==> src/rtl/clk_div_pkg.sv <==
// Shared types and helpers for the programmable clock divider.
package clk_div_pkg;

    localparam int unsigned DIV_MIN = 2;
    localparam int unsigned DIV_W   = 8;

    typedef logic [DIV_W-1:0] div_t;

    // Ratios below DIV_MIN cannot produce a high and a low phase, so they are raised.
    function automatic int unsigned clamp_div(input int unsigned value);
        return (value < DIV_MIN) ? DIV_MIN : value;
    endfunction

endpackage

==> src/rtl/prog_div_core.sv <==
// Programmable divide-by-R counter with a glitch-free ratio-load handshake.
module prog_div_core
    import clk_div_pkg::*;
#(
    parameter int CNT_W       = 8,
    parameter int DEFAULT_DIV = 4
) (
    input  logic             clk_in,
    input  logic             rst,
    input  logic             en,
    input  logic             clr,
    input  logic [CNT_W-1:0] div_val,
    input  logic             div_load,
    output logic             div_busy,
    output logic             div_ack,
    output logic             div_clk,
    output logic             div_tick
);

    localparam logic [CNT_W-1:0] RESET_DIV = CNT_W'(clamp_div(DEFAULT_DIV));

    logic [CNT_W-1:0] cnt;
    logic [CNT_W-1:0] ratio_q;
    logic [CNT_W-1:0] pend;
    logic [CNT_W-1:0] cnt_next;
    logic             wrap;
    logic             apply;

    // A pending ratio is only swapped in at the period boundary, or at once while
    // counting is paused; a clear postpones it to the next real wrap.
    always_comb begin
        wrap     = (cnt == ratio_q - CNT_W'(1));
        cnt_next = wrap ? '0 : cnt + CNT_W'(1);
        apply    = div_busy && !clr && (!en || wrap);
    end

    // NOTE: every register here uses <= so all of them see the pre-edge values of
    // cnt, ratio_q and pend; mixing in blocking writes would make order matter.
    always_ff @(posedge clk_in or posedge rst) begin
        if (rst) begin
            cnt      <= '0;
            ratio_q  <= RESET_DIV;
            pend     <= RESET_DIV;
            div_busy <= 1'b0;
            div_ack  <= 1'b0;
            div_clk  <= 1'b0;
            div_tick <= 1'b0;
        end else begin
            div_ack  <= apply;
            div_busy <= div_load || (div_busy && !apply);
            if (div_load)
                pend <= CNT_W'(clamp_div(32'(div_val)));

            if (clr) begin
                cnt      <= '0;
                div_clk  <= 1'b0;
                div_tick <= 1'b0;
            end else begin
                div_tick <= en && (cnt_next == '0);
                if (en)
                    div_clk <= (cnt_next < (ratio_q >> 1));
                if (apply) begin
                    ratio_q <= pend;
                    cnt     <= '0;
                end else if (en) begin
                    cnt <= cnt_next;
                end
            end
        end
    end

endmodule

==> src/rtl/prog_clk_divider.sv <==
// Synchronous binary tap divider plus programmable divide-by-R output.
// Optional synchronous clear input enabled by PROG_CLK_DIVIDER_SYNC_CLR_EN.
module prog_clk_divider
    import clk_div_pkg::*;
#(
    parameter int CNT_W       = 8,
    parameter int NUM_TAPS    = 4,
    parameter int DEFAULT_DIV = 4
) (
    input  logic                clk_in,
    input  logic                rst,
    input  logic                en,
`ifdef PROG_CLK_DIVIDER_SYNC_CLR_EN
    input  logic                clr,
`endif
    input  logic [CNT_W-1:0]    div_val,
    input  logic                div_load,
    output logic                div_busy,
    output logic                div_ack,
    output logic [NUM_TAPS-1:0] taps,
    output logic                div_clk,
    output logic                div_tick
);

    logic clr_int;

`ifdef PROG_CLK_DIVIDER_SYNC_CLR_EN
    assign clr_int = clr;
`else
    assign clr_int = 1'b0;
`endif

    // All taps come from one counter, so they switch on the same edge.
    always_ff @(posedge clk_in or posedge rst) begin
        if (rst)
            taps <= '0;
        else if (clr_int)
            taps <= '0;
        else if (en)
            taps <= taps + NUM_TAPS'(1);
    end

    prog_div_core #(
        .CNT_W       (CNT_W),
        .DEFAULT_DIV (DEFAULT_DIV)
    ) u_core (
        .clk_in   (clk_in),
        .rst      (rst),
        .en       (en),
        .clr      (clr_int),
        .div_val  (div_val),
        .div_load (div_load),
        .div_busy (div_busy),
        .div_ack  (div_ack),
        .div_clk  (div_clk),
        .div_tick (div_tick)
    );

endmodule

==> config.mk <==
export PLATFORM = asap7
export DESIGN_NAME = prog_clk_divider
export DESIGN_NICKNAME = d
export VERILOG_FILES = /design/src/rtl/clk_div_pkg.sv /design/src/rtl/prog_div_core.sv /design/src/rtl/prog_clk_divider.sv
export SDC_FILE = /design/constraint.sdc
export NUM_CORES = 1
export LEC_CHECK = 0
export BUFFER_PORTS_ARGS = -buffer_cell BUFx2_ASAP7_75t_R
export CORE_UTILIZATION = 40
export CORNER = WC
export CTS_BUF_LIST = BUFx8_ASAP7_75t_R
export DETAILED_ROUTE_END_ITERATION = 10
export MAX_ROUTING_LAYER = M5
export PLACE_DENSITY_LB_ADDON = 0.08
export SLEW_MARGIN = 30
export SYNTH_ARGS = -nofsm -noshare
export SYNTH_HDL_FRONTEND = slang
export SYNTH_SLANG_ARGS = --single-unit
==> constraint.sdc <==
# times in ps, capacitances in fF
create_clock -name clk_in -period 1540 [get_ports clk_in]
set_input_delay 77 -clock clk_in [delete_from_list [all_inputs] [get_ports clk_in]]
set_output_delay 77 -clock clk_in [all_outputs]
set_load 2 [all_outputs]
==> flow_summary.yaml, run 1 <==
outcome:
  status: "completed"
synth:
  netlist_area_sq_um: 29.34
  netlist_instances: 203
  synthXorXnorAreaFrac: 0.09841
  syn_avg_cell_area_sq_um: 0.1445
  synth_compound_area_frac: 0.2018
  synthAdderAreaFrac: 0
  synth-seq-cells: 32
  async_reset_ff_frac: 1.000
  yosys.area.top_type: "DFFASRHQNx1"
  synth_comb_area_leader: "simple AND/OR/NAND/NOR gates"
  synth.top_cell.area_share: 0.4135
  synth-main-ff-cell: "DFFASRHQNx1"
  synth_area_leaders: "DFFASRHQNx1 41%, XNOR2x2 7.1%, AND2x2 4.8%"
  ys_seq_area_frac: 0.4135
  synth_simple_gate_area_frac: 0.2167
  yosysUniqueCellTypes: 36
  ys_warn_count: 1
clock_network:
  cts_hold_buffers: 0
  clk_path_buf_depth: 2
  postCtsSetupBuffers: 0
  cts.sinks: 32
  cts_resized: 0
  cts_buffers: 5
  cts_tree: "done"
  clk_latency_ps: 67
  cts_max_level: 2
  cts.clk_slew.worst_paths_ps: 22
  root_buffer: "BUFx8"
floorplan:
  dieHeight_microns: 10.56
  ioPinCount: 20
  num_rows: 31
  initial_core_util: 0.4108
  die_width_microns: 10.56
  dieArea_sq_um: 111.6
  core_sq_um: 71.41
setup_path:
  cpPeakStageDelay_ps: 127
  crit_chain: "AND3x2 -> XNOR2x2 -> OA211x2 -> OR4x1 -> AO21x1 -> INVx2"
  worstPathArrival_ps: 644
  setup.worst_path.start_class: "flop"
  cp-end-kind: "flop"
  critPathSlowestCell: "DFFASRHQNx1"
  r2r_start: "u_core.ratio_q[1]$_DFFE_PP0P_"
  path_class: "flop to flop"
  crit_path_start: "u_core.ratio_q[1]$_DFFE_PP0P_"
  required_ps: 1564
  cp_max_fo: 12
timing:
  setup-tns-final_ps: 0
  setup_viol_count_final: 0
  rsz0062_at_grt: "no"
  final_hold_viol_count: 0
  min_period_over_period: 0.4027
  worst_slack_ps: 919.9
  slew_headroom: 0.4631
  clock_skew_ps: 2.834
  max_freq_mhz: 1613
  worst_pin_slew_ps: 171.8
  slew_viol_final: 0
  finalCriticalPeriod_ps: 620.1
  hold_slack_ps: 22.21
place:
  finalWeightedCongestion: 0.5917
  port_buffers: 19
  hpwl_microns: 395.2
  preCtsSetupSlack_ps: 922.3
  place_area_sq_um: 33.04
pwr:
  power.density_nw_per_um2: 1708
  power_leakage_nw: 313.2
  peakVddDrop_uv: 360.9
hold_path:
  hp-class: "primary input to asynchronous set/reset pin"
route:
  via_per_inst: 6.102
  drcViolationCount: 0
  via_count: 1910
  drtIter0Drc: 23
  first_pass_iters: 4
  antenna_left: 0
  drt-total-wl_microns: 498
  wl_per_cell_microns: 1.591
grt:
  overflow: 0
  grt_pass1_vias: 1762
  grt_pass1_wl_microns: 833
  track_usage: 0.07664
  grt_start_max_net_pins: 24
final_layout:
  layout-drive-gt1-share: 0.3386
  post-route-util: 0.4798
  nets: 262
  n_antenna_cell: 0
  area_delta_synth_final_pct: 16.80
  design_area_sq_um: 34.26
flow_run:
  drv_cap: 0
## final timing paths
path,cells past startpoint,end,slack (ps)
worst max-delay path,6,u_core.div_ack$_DFF_PP0_,920
worst min-delay path,2,taps[2]$_DFFE_PP0P_,22
worst max register to register,6,u_core.div_ack$_DFF_PP0_,920
worst min register to register,1,u_core.ratio_q[7]$_DFFE_PP0P_,83
max in group asynchronous,3,u_core.ratio_q[2]$_DFFE_PP1P_,1349
min in group clk_in,2,u_core.pend[0]$_DFFE_PP0P_,40
## per-stage QoR
step / power, W / cells
6_report: 0.00005853 / 313
5_1_grt: 0.00006080 / 313
4_1_cts: 0.00005899 / 313
3_5_place_dp: 0.00004067 / 305
3_3_place_gp: 0.00004061 / 305
2_1_floorplan: 0.00003749 / 234
## worst max-delay path: cells and delay by family, from the launching register on
family          cells  cell delay, ps
compound gates      2             140
flops               1             127
buf+inv             1              57
simple gates        2             189
xor+xnor            1              59
## routing by layer
| metal | GRT usage | wire length [microns] | vias up |
|---|---|---|---|
| M7 | - | 0 | - |
| M6 | - | 0 | 0 |
| M5 | 0.01900 | 14 | 0 |
| M4 | 0.01789 | 21 | 16 |
| M3 | 0.1186 | 255 | 61 |
| M2 | 0.1312 | 207 | 1075 |
| M1 | - | - | 758 |
## final cells by class
| cell class | instances | area (sq um) |
|---|---|---|
| fillers | 409 | 37.15 |
| multi-input cells | 135 | 15.16 |
| flip-flops and latches | 32 | 12.13 |
| well taps | 62 | 1.808 |
| repair buffers | 20 | 1.458 |
| tie cells | 32 | 1.400 |
| inverters | 24 | 1.079 |
| clock buffers | 6 | 1.050 |
| clock inverters | 2 | 0.1750 |
## registers in the layout, summed over array words and instances, names as in the netlist
signal	count
u_core.div_busy	1
u_core.ratio_q	8
u_core.pend	8
u_core.div_tick	1
u_core.div_ack	1
u_core.cnt	8
u_core.div_clk	1
taps	4
## Yosys cell counts, drive strengths merged (4+ instances only)
library cell  count
AND2             16
AND3              5
AO21             13
AO32              6
AOI21             8
BUF              11
DFFASRHQN        32
INV              24
NAND2            14
OA21              9
OR2               4
OR3               8
OR4               6
XNOR2            13
XOR2              5
## cell usage in the layout (no fill, tap or decap), drive strengths merged, types with 5 or more instances in the layout
| cell type | synthesis | layout |
|---|---|---|
| TIEHI | 1 | 32 |
| AO32 | 6 | 6 |
| BUF | 11 | 26 |
| XOR2 | 5 | 5 |
| AND3 | 5 | 5 |
| INV | 24 | 26 |
| AND2 | 16 | 16 |
| OR4 | 6 | 6 |
| DFFASRHQN | 32 | 32 |
| AO21 | 13 | 13 |
| XNOR2 | 13 | 13 |
| OA21 | 9 | 9 |
| OR3 | 8 | 8 |
| AOI21 | 8 | 8 |
| NAND2 | 14 | 14 |
## power by group
part	switching [W]	internal, W	total, W
Sequential	0.00000325	0.0000196	0.0000229
Combinational	0.00000785	0.00000927	0.0000173
Clock	0.00000746	0.0000108	0.0000183
## kinds of logic (layout without fill, tap and decap cells)
| family | count (synthesis) | count (layout) |
|---|---|---|
| compound gates | 51 | 51 |
| xor+xnor | 18 | 18 |
| buf+inv | 35 | 52 |
| flops | 32 | 32 |
| other cells | 1 | 32 |
| simple gates | 66 | 66 |
Power figures use the tool's default switching activity.
==> run 2, diff against run 1 <==
--- a/config.mk
+++ b/config.mk
@@ -5,6 +5,7 @@
 export SDC_FILE = /design/constraint.sdc
 export NUM_CORES = 1
 export LEC_CHECK = 0
+export ABC_AREA = 1
 export BUFFER_PORTS_ARGS = -buffer_cell BUFx2_ASAP7_75t_R
 export CORE_UTILIZATION = 40
 export CORNER = WC
==> constraint.sdc (replaced) <==
# times in ps, capacitances in fF
create_clock -name clk_in -period 560 [get_ports clk_in]
set_input_delay 28 -clock clk_in [delete_from_list [all_inputs] [get_ports clk_in]]
set_output_delay 28 -clock clk_in [all_outputs]
set_load 2 [all_outputs]
==> run 2 against run 1 <==
Net effect:
- largest power group is now combinational logic
- cell area up 14%
- synthesized cell count up 14%
- sequential power rose to 2.7 times the previous value
- worst setup slack worse by 910 ps
- non-clock buffer count up 31
- via count up 8.9%
- core utilization up 3.3 points
- first-iteration DRC count up 87%
- register-to-register slack worse by 910 ps
==> flow_summary.yaml, run 2 <==
final_layout:
  n_antenna_cell: 0
  nets: 323
  layout-drive-gt1-share: 0.3397
  area_delta_synth_final_pct: 23.83
  nFillCells: 439
  final_common_cell: "BUFx2"
  layout.area.seq_sq_um: 12.13
  multi_input_area_sq_um: 16.52
  reg_top3: "u_core.cnt x8, u_core.pend x8, u_core.ratio_q x8"
  final_cell_mix: "45 x BUFx2, 38 x INVx1, 32 x DFFASRHQNx1, 32 x TIEHIx1, 28 x NOR2x1"
route:
  drt-total-wl_microns: 552
  wl_per_cell_microns: 1.468
  drcViolationCount: 0
  via_per_inst: 5.532
  antenna_left: 0
  via_count: 2080
  drtIter0Drc: 43
  first_pass_iters: 4
synth:
  yosysMostFrequentCell: "INVx1"
  netlist_area_sq_um: 31.51
  yosysUniqueCellTypes: 28
  yosys.area.top_type: "DFFASRHQNx1"
  ys_warn_count: 1
  synth-main-ff-cell: "DFFASRHQNx1"
  synth-seq-cells: 32
  ys_seq_area_frac: 0.3850
  syn_avg_cell_area_sq_um: 0.1358
  synth_common_cells: "40 x INVx1, 32 x DFFASRHQNx1, 28 x NOR2x1"
  netlist_instances: 232
  synth_area_leaders: "DFFASRHQNx1 39%, XOR2x2 10%, NOR2x1 7.8%"
  async_reset_ff_frac: 1.000
  synth.top_cell.area_share: 0.3850
timing:
  worst_pin_slew_ps: 127.8
  slew_viol_final: 0
  max_freq_mhz: 1818
  min_period_over_period: 0.9824
  worst_slack_ps: 9.839
  setup-tns-final_ps: 0
  finalCriticalPeriod_ps: 550.2
  final_hold_viol_count: 0
  slew_headroom: 0.6006
  setup_viol_count_final: 0
  rsz0062_at_grt: "yes"
  clock_skew_ps: 3.042
clock_network:
  clk_latency_ps: 66
  root_buffer: "BUFx8"
  cts_max_level: 2
  cts_tree: "done"
  cts.clk_slew.worst_paths_ps: 22
  cts_buffers: 5
  cts.sinks: 32
  clk_path_buf_depth: 2
setup_path:
  required_ps: 598
  worstPathArrival_ps: 588
  r2r_start: "u_core.ratio_q[2]$_DFFE_PP1P_"
  cp_max_fo: 6
  r2r_setup_slack_ps: 10
  cp-end-kind: "flop"
  r2r_end: "u_core.ratio_q[0]$_DFFE_PP0P_"
  r2r_cells: 12
  setup.worst_path.start_class: "flop"
  crit_path_start: "u_core.ratio_q[2]$_DFFE_PP1P_"
  path_class: "flop to flop"
place:
  preCtsSetupSlack_ps: -5.314
  finalWeightedCongestion: 0.5561
  hpwl_microns: 435.3
  port_buffers: 19
outcome:
  status: "completed"
floorplan:
  die_width_microns: 10.88
  dieHeight_microns: 10.88
  initial_core_util: 0.4143
  ioPinCount: 20
  num_rows: 32
  core_sq_um: 76.05
  dieArea_sq_um: 118.3
grt:
  overflow: 0
  grt_pass1_wl_microns: 898
  track_usage: 0.07660
  grt_pass1_vias: 1917
  grt_start_max_net_pins: 17
pwr:
  power.density_nw_per_um2: 5209
  peakVddDrop_uv: 1366
  power_leakage_nw: 365.3
flow_run:
  drv_cap: 0
hold_path:
  hp-class: "primary input to asynchronous set/reset pin"
-- run 2: changes by cell type in the layout (fill, tap and decap cells not counted), sizes merged, moves of 8 or more --
cell,before,now
BUF,26,56
NOR2,3,29
INV,26,46
XOR2,5,21
XNOR2,13,1
OAI21,3,13
AND2,16,8
OA21,9,1
OR3,8,0
-- run 2: timing repair --
| action | 4_1_cts | 5_1_grt |
|---|---|---|
| pin swaps | 0 | 9 |
| hold endpoints to repair | 14 | 0 |
| hold buffers | 7 | 0 |
| gates resized for setup | 1 | 7 |
| endpoints found under the setup margin | 5 | 8 |
| setup buffers | 0 | 7 |
| cloned | 0 | 1 |
-- run 2: how the worst max path moves through the flow --
stage,end,slack (ps),cells after the start
2_1_floorplan,u_core.ratio_q[4]$_DFFE_PP0P_,-15,13
3_3_place_gp,u_core.div_clk$_DFFE_PP0P_,-8,12
3_5_place_dp,u_core.div_clk$_DFFE_PP0P_,-5,12
4_1_cts,u_core.div_clk$_DFFE_PP0P_,1,13
5_1_grt,u_core.ratio_q[0]$_DFFE_PP0P_,-8,12
6_report,u_core.ratio_q[0]$_DFFE_PP0P_,10,12
-- run 2: cell families (layout without fill, tap and decap cells) --
| logic type | count (synthesis) | in the layout | share of synthesized area |
|---|---|---|---|
| buffers and inverters | 53 | 102 | 0.09486 |
| and+or+nand+nor | 73 | 73 | 0.2337 |
| DFF | 32 | 32 | 0.3850 |
| xor gates and xnor gates | 22 | 22 | 0.1124 |
| other | 1 | 32 | 0.001388 |
| AOI/OAI and AO/OA | 51 | 51 | 0.1726 |
-- run 2: cell type report --
type | instances | share of cell area
multi-input cells | 146 | 0.4234
flip-flops and latches | 32 | 0.3109
repair buffers | 51 | 0.1020
inverters | 42 | 0.05120
well taps | 64 | 0.04783
tie cells | 32 | 0.03587
clock buffers | 5 | 0.02242
clock inverters | 3 | 0.004484
repair inverters | 1 | 0.001868
-- run 2: stage by stage --
step           std cells  area (sq um)  power [W]  utilization  hold slack (ps)
3_3_place_gp         351         36.26  0.0001543       0.4768            65.27
3_5_place_dp         353         36.55  0.0001550       0.4806            48.54
6_report             376         39.02  0.0002032       0.5130            1.473
4_1_cts              368         38.17  0.0002008       0.5019           0.6022
5_1_grt              376         39.02  0.0002113       0.5130            1.483
2_1_floorplan        263         32.86  0.0001385            -            37.88
-- run 2: where the power goes --
part	switching, W	internal, W	total [W]
clock	0.0000196	0.0000249	0.0000445
sequential	0.00000793	0.0000548	0.0000628
combinational	0.0000504	0.0000453	0.0000960
-- run 2: per-layer routing --
metal  global-route usage  wire (microns)  vias up
M5                0.01840              16        0
M4                0.01638              29       19
M2                 0.1406             239     1143
M1                      -               -      848
M6                      -               0        0
M7                      -               0        -
M3                 0.1124             266       70
-- run 2: worst max-delay path: stages, from the launching register on --
cell	delay, ps
DFFASRHQNx1	121
NAND2x2	45
NOR2x1	27
NAND3x1	46
XOR2x1	45
AOI21x1	28
AND2x4	42
NAND2x2	20
AND2x4	32
NOR2x2	31
BUFx6f	43
NOR2x1	14
AO21x1	23
==> run 3, diff against run 2 <==
--- a/config.mk
+++ b/config.mk
@@ -7,7 +7,7 @@
 export LEC_CHECK = 0
 export ABC_AREA = 1
 export BUFFER_PORTS_ARGS = -buffer_cell BUFx2_ASAP7_75t_R
-export CORE_UTILIZATION = 40
+export CORE_UTILIZATION = 55
 export CORNER = WC
 export CTS_BUF_LIST = BUFx8_ASAP7_75t_R
 export DETAILED_ROUTE_END_ITERATION = 10
==> run 3 against run 2 <==
Net effect:
- combinational power is 0.4% higher
- clock power is 6.3% higher
- cell area is 0.34% lower
- worst setup slack worse by 3.2 ps
- sequential share of layout area is 0.10 points higher
- fmax is 0.57% lower
- critical endpoint unchanged
- largest power group unchanged
- highest routed layer unchanged
==> flow_summary.yaml, run 3 (same netlist as run 2, synthesis figures left out) <==
final_layout:
  layout.area.seq_sq_um: 12.13
  n_antenna_cell: 0
  reg_top3: "u_core.cnt x8, u_core.pend x8, u_core.ratio_q x8"
  final_common_cell: "BUFx2"
  multi_input_area_sq_um: 16.52
  layout-drive-gt1-share: 0.3323
  area_delta_synth_final_pct: 23.42
  design_area_sq_um: 38.88
  nFillCells: 310
  nets: 324
  instances_no_fill: 367
  final_cell_mix: "44 x BUFx2, 41 x INVx1, 32 x DFFASRHQNx1, 32 x TIEHIx1, 28 x NOR2x1"
place:
  port_buffers: 19
  place_area_sq_um: 35.82
  placed_cells: 339
  preCtsSetupSlack_ps: -1.231
  finalWeightedCongestion: 0.5750
  hpwl_microns: 400.7
clock_network:
  cts_max_level: 2
  cts.clk_slew.worst_paths_ps: 20
  cts_tree: "done"
  cts.sinks: 32
  clk_latency_ps: 66
  cts_buffers: 5
  clk_path_buf_depth: 2
  root_buffer: "BUFx8"
timing:
  rsz0062_at_grt: "yes"
  final_hold_viol_count: 0
  setup_viol_count_final: 0
  max_freq_mhz: 1807
  worst_slack_ps: 6.665
  finalCriticalPeriod_ps: 553.3
  slew_headroom: 0.5963
  clock_skew_ps: 2.822
  worst_pin_slew_ps: 129.2
  slew_viol_final: 0
  min_period_over_period: 0.9881
pwr:
  power_leakage_nw: 368.5
  peakVddDrop_uv: 1449
  total_power_w: 0.0002068
  power.density_nw_per_um2: 5318
setup_path:
  path_class: "flop to flop"
  required_ps: 599
  worstPathArrival_ps: 592
  cp_max_fo: 8
  r2r_cells: 12
  r2r_end: "u_core.ratio_q[0]$_DFFE_PP0P_"
  setup.worst_path.start_class: "flop"
  r2r_start: "u_core.ratio_q[1]$_DFFE_PP0P_"
  cp-end-kind: "flop"
  r2r_setup_slack_ps: 7
grt:
  track_usage: 0.09861
  overflow: 0
  grt_pass1_wl_microns: 861
  grt_pass1_vias: 1941
  grt_start_max_net_pins: 33
floorplan:
  dieHeight_microns: 9.568
  num_rows: 27
  dieArea_sq_um: 91.55
  initial_core_util: 0.5758
  core_sq_um: 54.72
  die_width_microns: 9.568
  ioPinCount: 20
hold_path:
  hp-class: "primary input to asynchronous set/reset pin"
route:
  drcViolationCount: 0
  first_pass_iters: 3
  drtIter0Drc: 40
  wl_per_cell_microns: 1.428
  via_count: 2093
  drt-total-wl_microns: 524
  dr_wl_m4_microns: 36
  antenna_left: 0
  via_per_inst: 5.703
  m3WireLength_microns: 273
  wl_m2_microns: 198
flow_run:
  drv_cap: 0
outcome:
  status: "completed"
-- run 3: timing repair --
action                                 CTS  global route
pin swaps                                0            10
hold buffers                             6             1
setup buffers                            0            10
setup endpoints to repair                1             8
resized for setup                        1             6
gates cloned                             0             1
endpoints found under the hold margin    6            10
-- run 3: final cells by class --
| class | count | area share |
|---|---|---|
| clock inverter | 2 | 0.002250 |
| tap | 54 | 0.04049 |
| sequential | 32 | 0.3120 |
| clock buffer | 6 | 0.02700 |
| timing repair inverter | 1 | 0.001875 |
| multi-input combinational | 146 | 0.4248 |
| timing repair buffer | 52 | 0.1050 |
| inverter | 42 | 0.05062 |
| tie | 32 | 0.03600 |
-- run 3: per-layer routing --
metal,up-vias,GRT usage,part of all wire
M7,-,-,0
M6,0,-,0
M5,0,0.02111,0.029
M4,15,0.02113,0.069
M3,83,0.1555,0.52
M2,1146,0.1692,0.38
M1,849,-,-
-- run 3: worst max-delay path by stage --
stage,startpoint,end,slack [ps],cells past startpoint
finish,u_core.ratio_q[1]$_DFFE_PP0P_,u_core.ratio_q[0]$_DFFE_PP0P_,7,12
global route,u_core.ratio_q[1]$_DFFE_PP0P_,u_core.div_clk$_DFFE_PP0P_,-14,14
CTS,u_core.ratio_q[3]$_DFFE_PP0P_,u_core.div_clk$_DFFE_PP0P_,3,12
detailed placement,u_core.ratio_q[1]$_DFFE_PP0P_,u_core.div_clk$_DFFE_PP0P_,-1,13
global placement,u_core.ratio_q[2]$_DFFE_PP1P_,u_core.div_clk$_DFFE_PP0P_,7,12
floorplan,u_core.ratio_q[1]$_DFFE_PP0P_,u_core.ratio_q[4]$_DFFE_PP0P_,-15,13
-- run 3: worst max-delay path, stage by stage (launching register included) --
cell and delay, ps:
DFFASRHQNx1 105, NAND2x2 52, NOR2x1 33, XOR2x2 55, XOR2x2 45, NAND3x2 41
INVx5 20, NAND2x2 22, AND2x4 33, NOR2x2 30, BUFx3 45, NOR2x1 17
AO21x1 25
-- run 3: metrics by stage --
| stage | TNS (ps) | util | hold WS, ps |
|---|---|---|---|
| after floorplan | -84.19 | - | 37.88 |
| after global placement | 0 | 0.6547 | 65.28 |
| after detailed placement | -1.231 | 0.6547 | 65.64 |
| after CTS | 0 | 0.6837 | 11.16 |
| after global routing | -34.69 | 0.7106 | 3.292 |
| final | 0 | 0.7106 | 3.103 |
-- run 3: power breakdown --
| group | total (W) | switching [W] | internal [W] |
|---|---|---|---|
| Combinational | 0.0000964 | 0.0000501 | 0.0000460 |
| Clock | 0.0000473 | 0.0000184 | 0.0000289 |
| Sequential | 0.0000631 | 0.00000819 | 0.0000548 |
| Total | 0.000207 | 0.0000767 | 0.000130 |
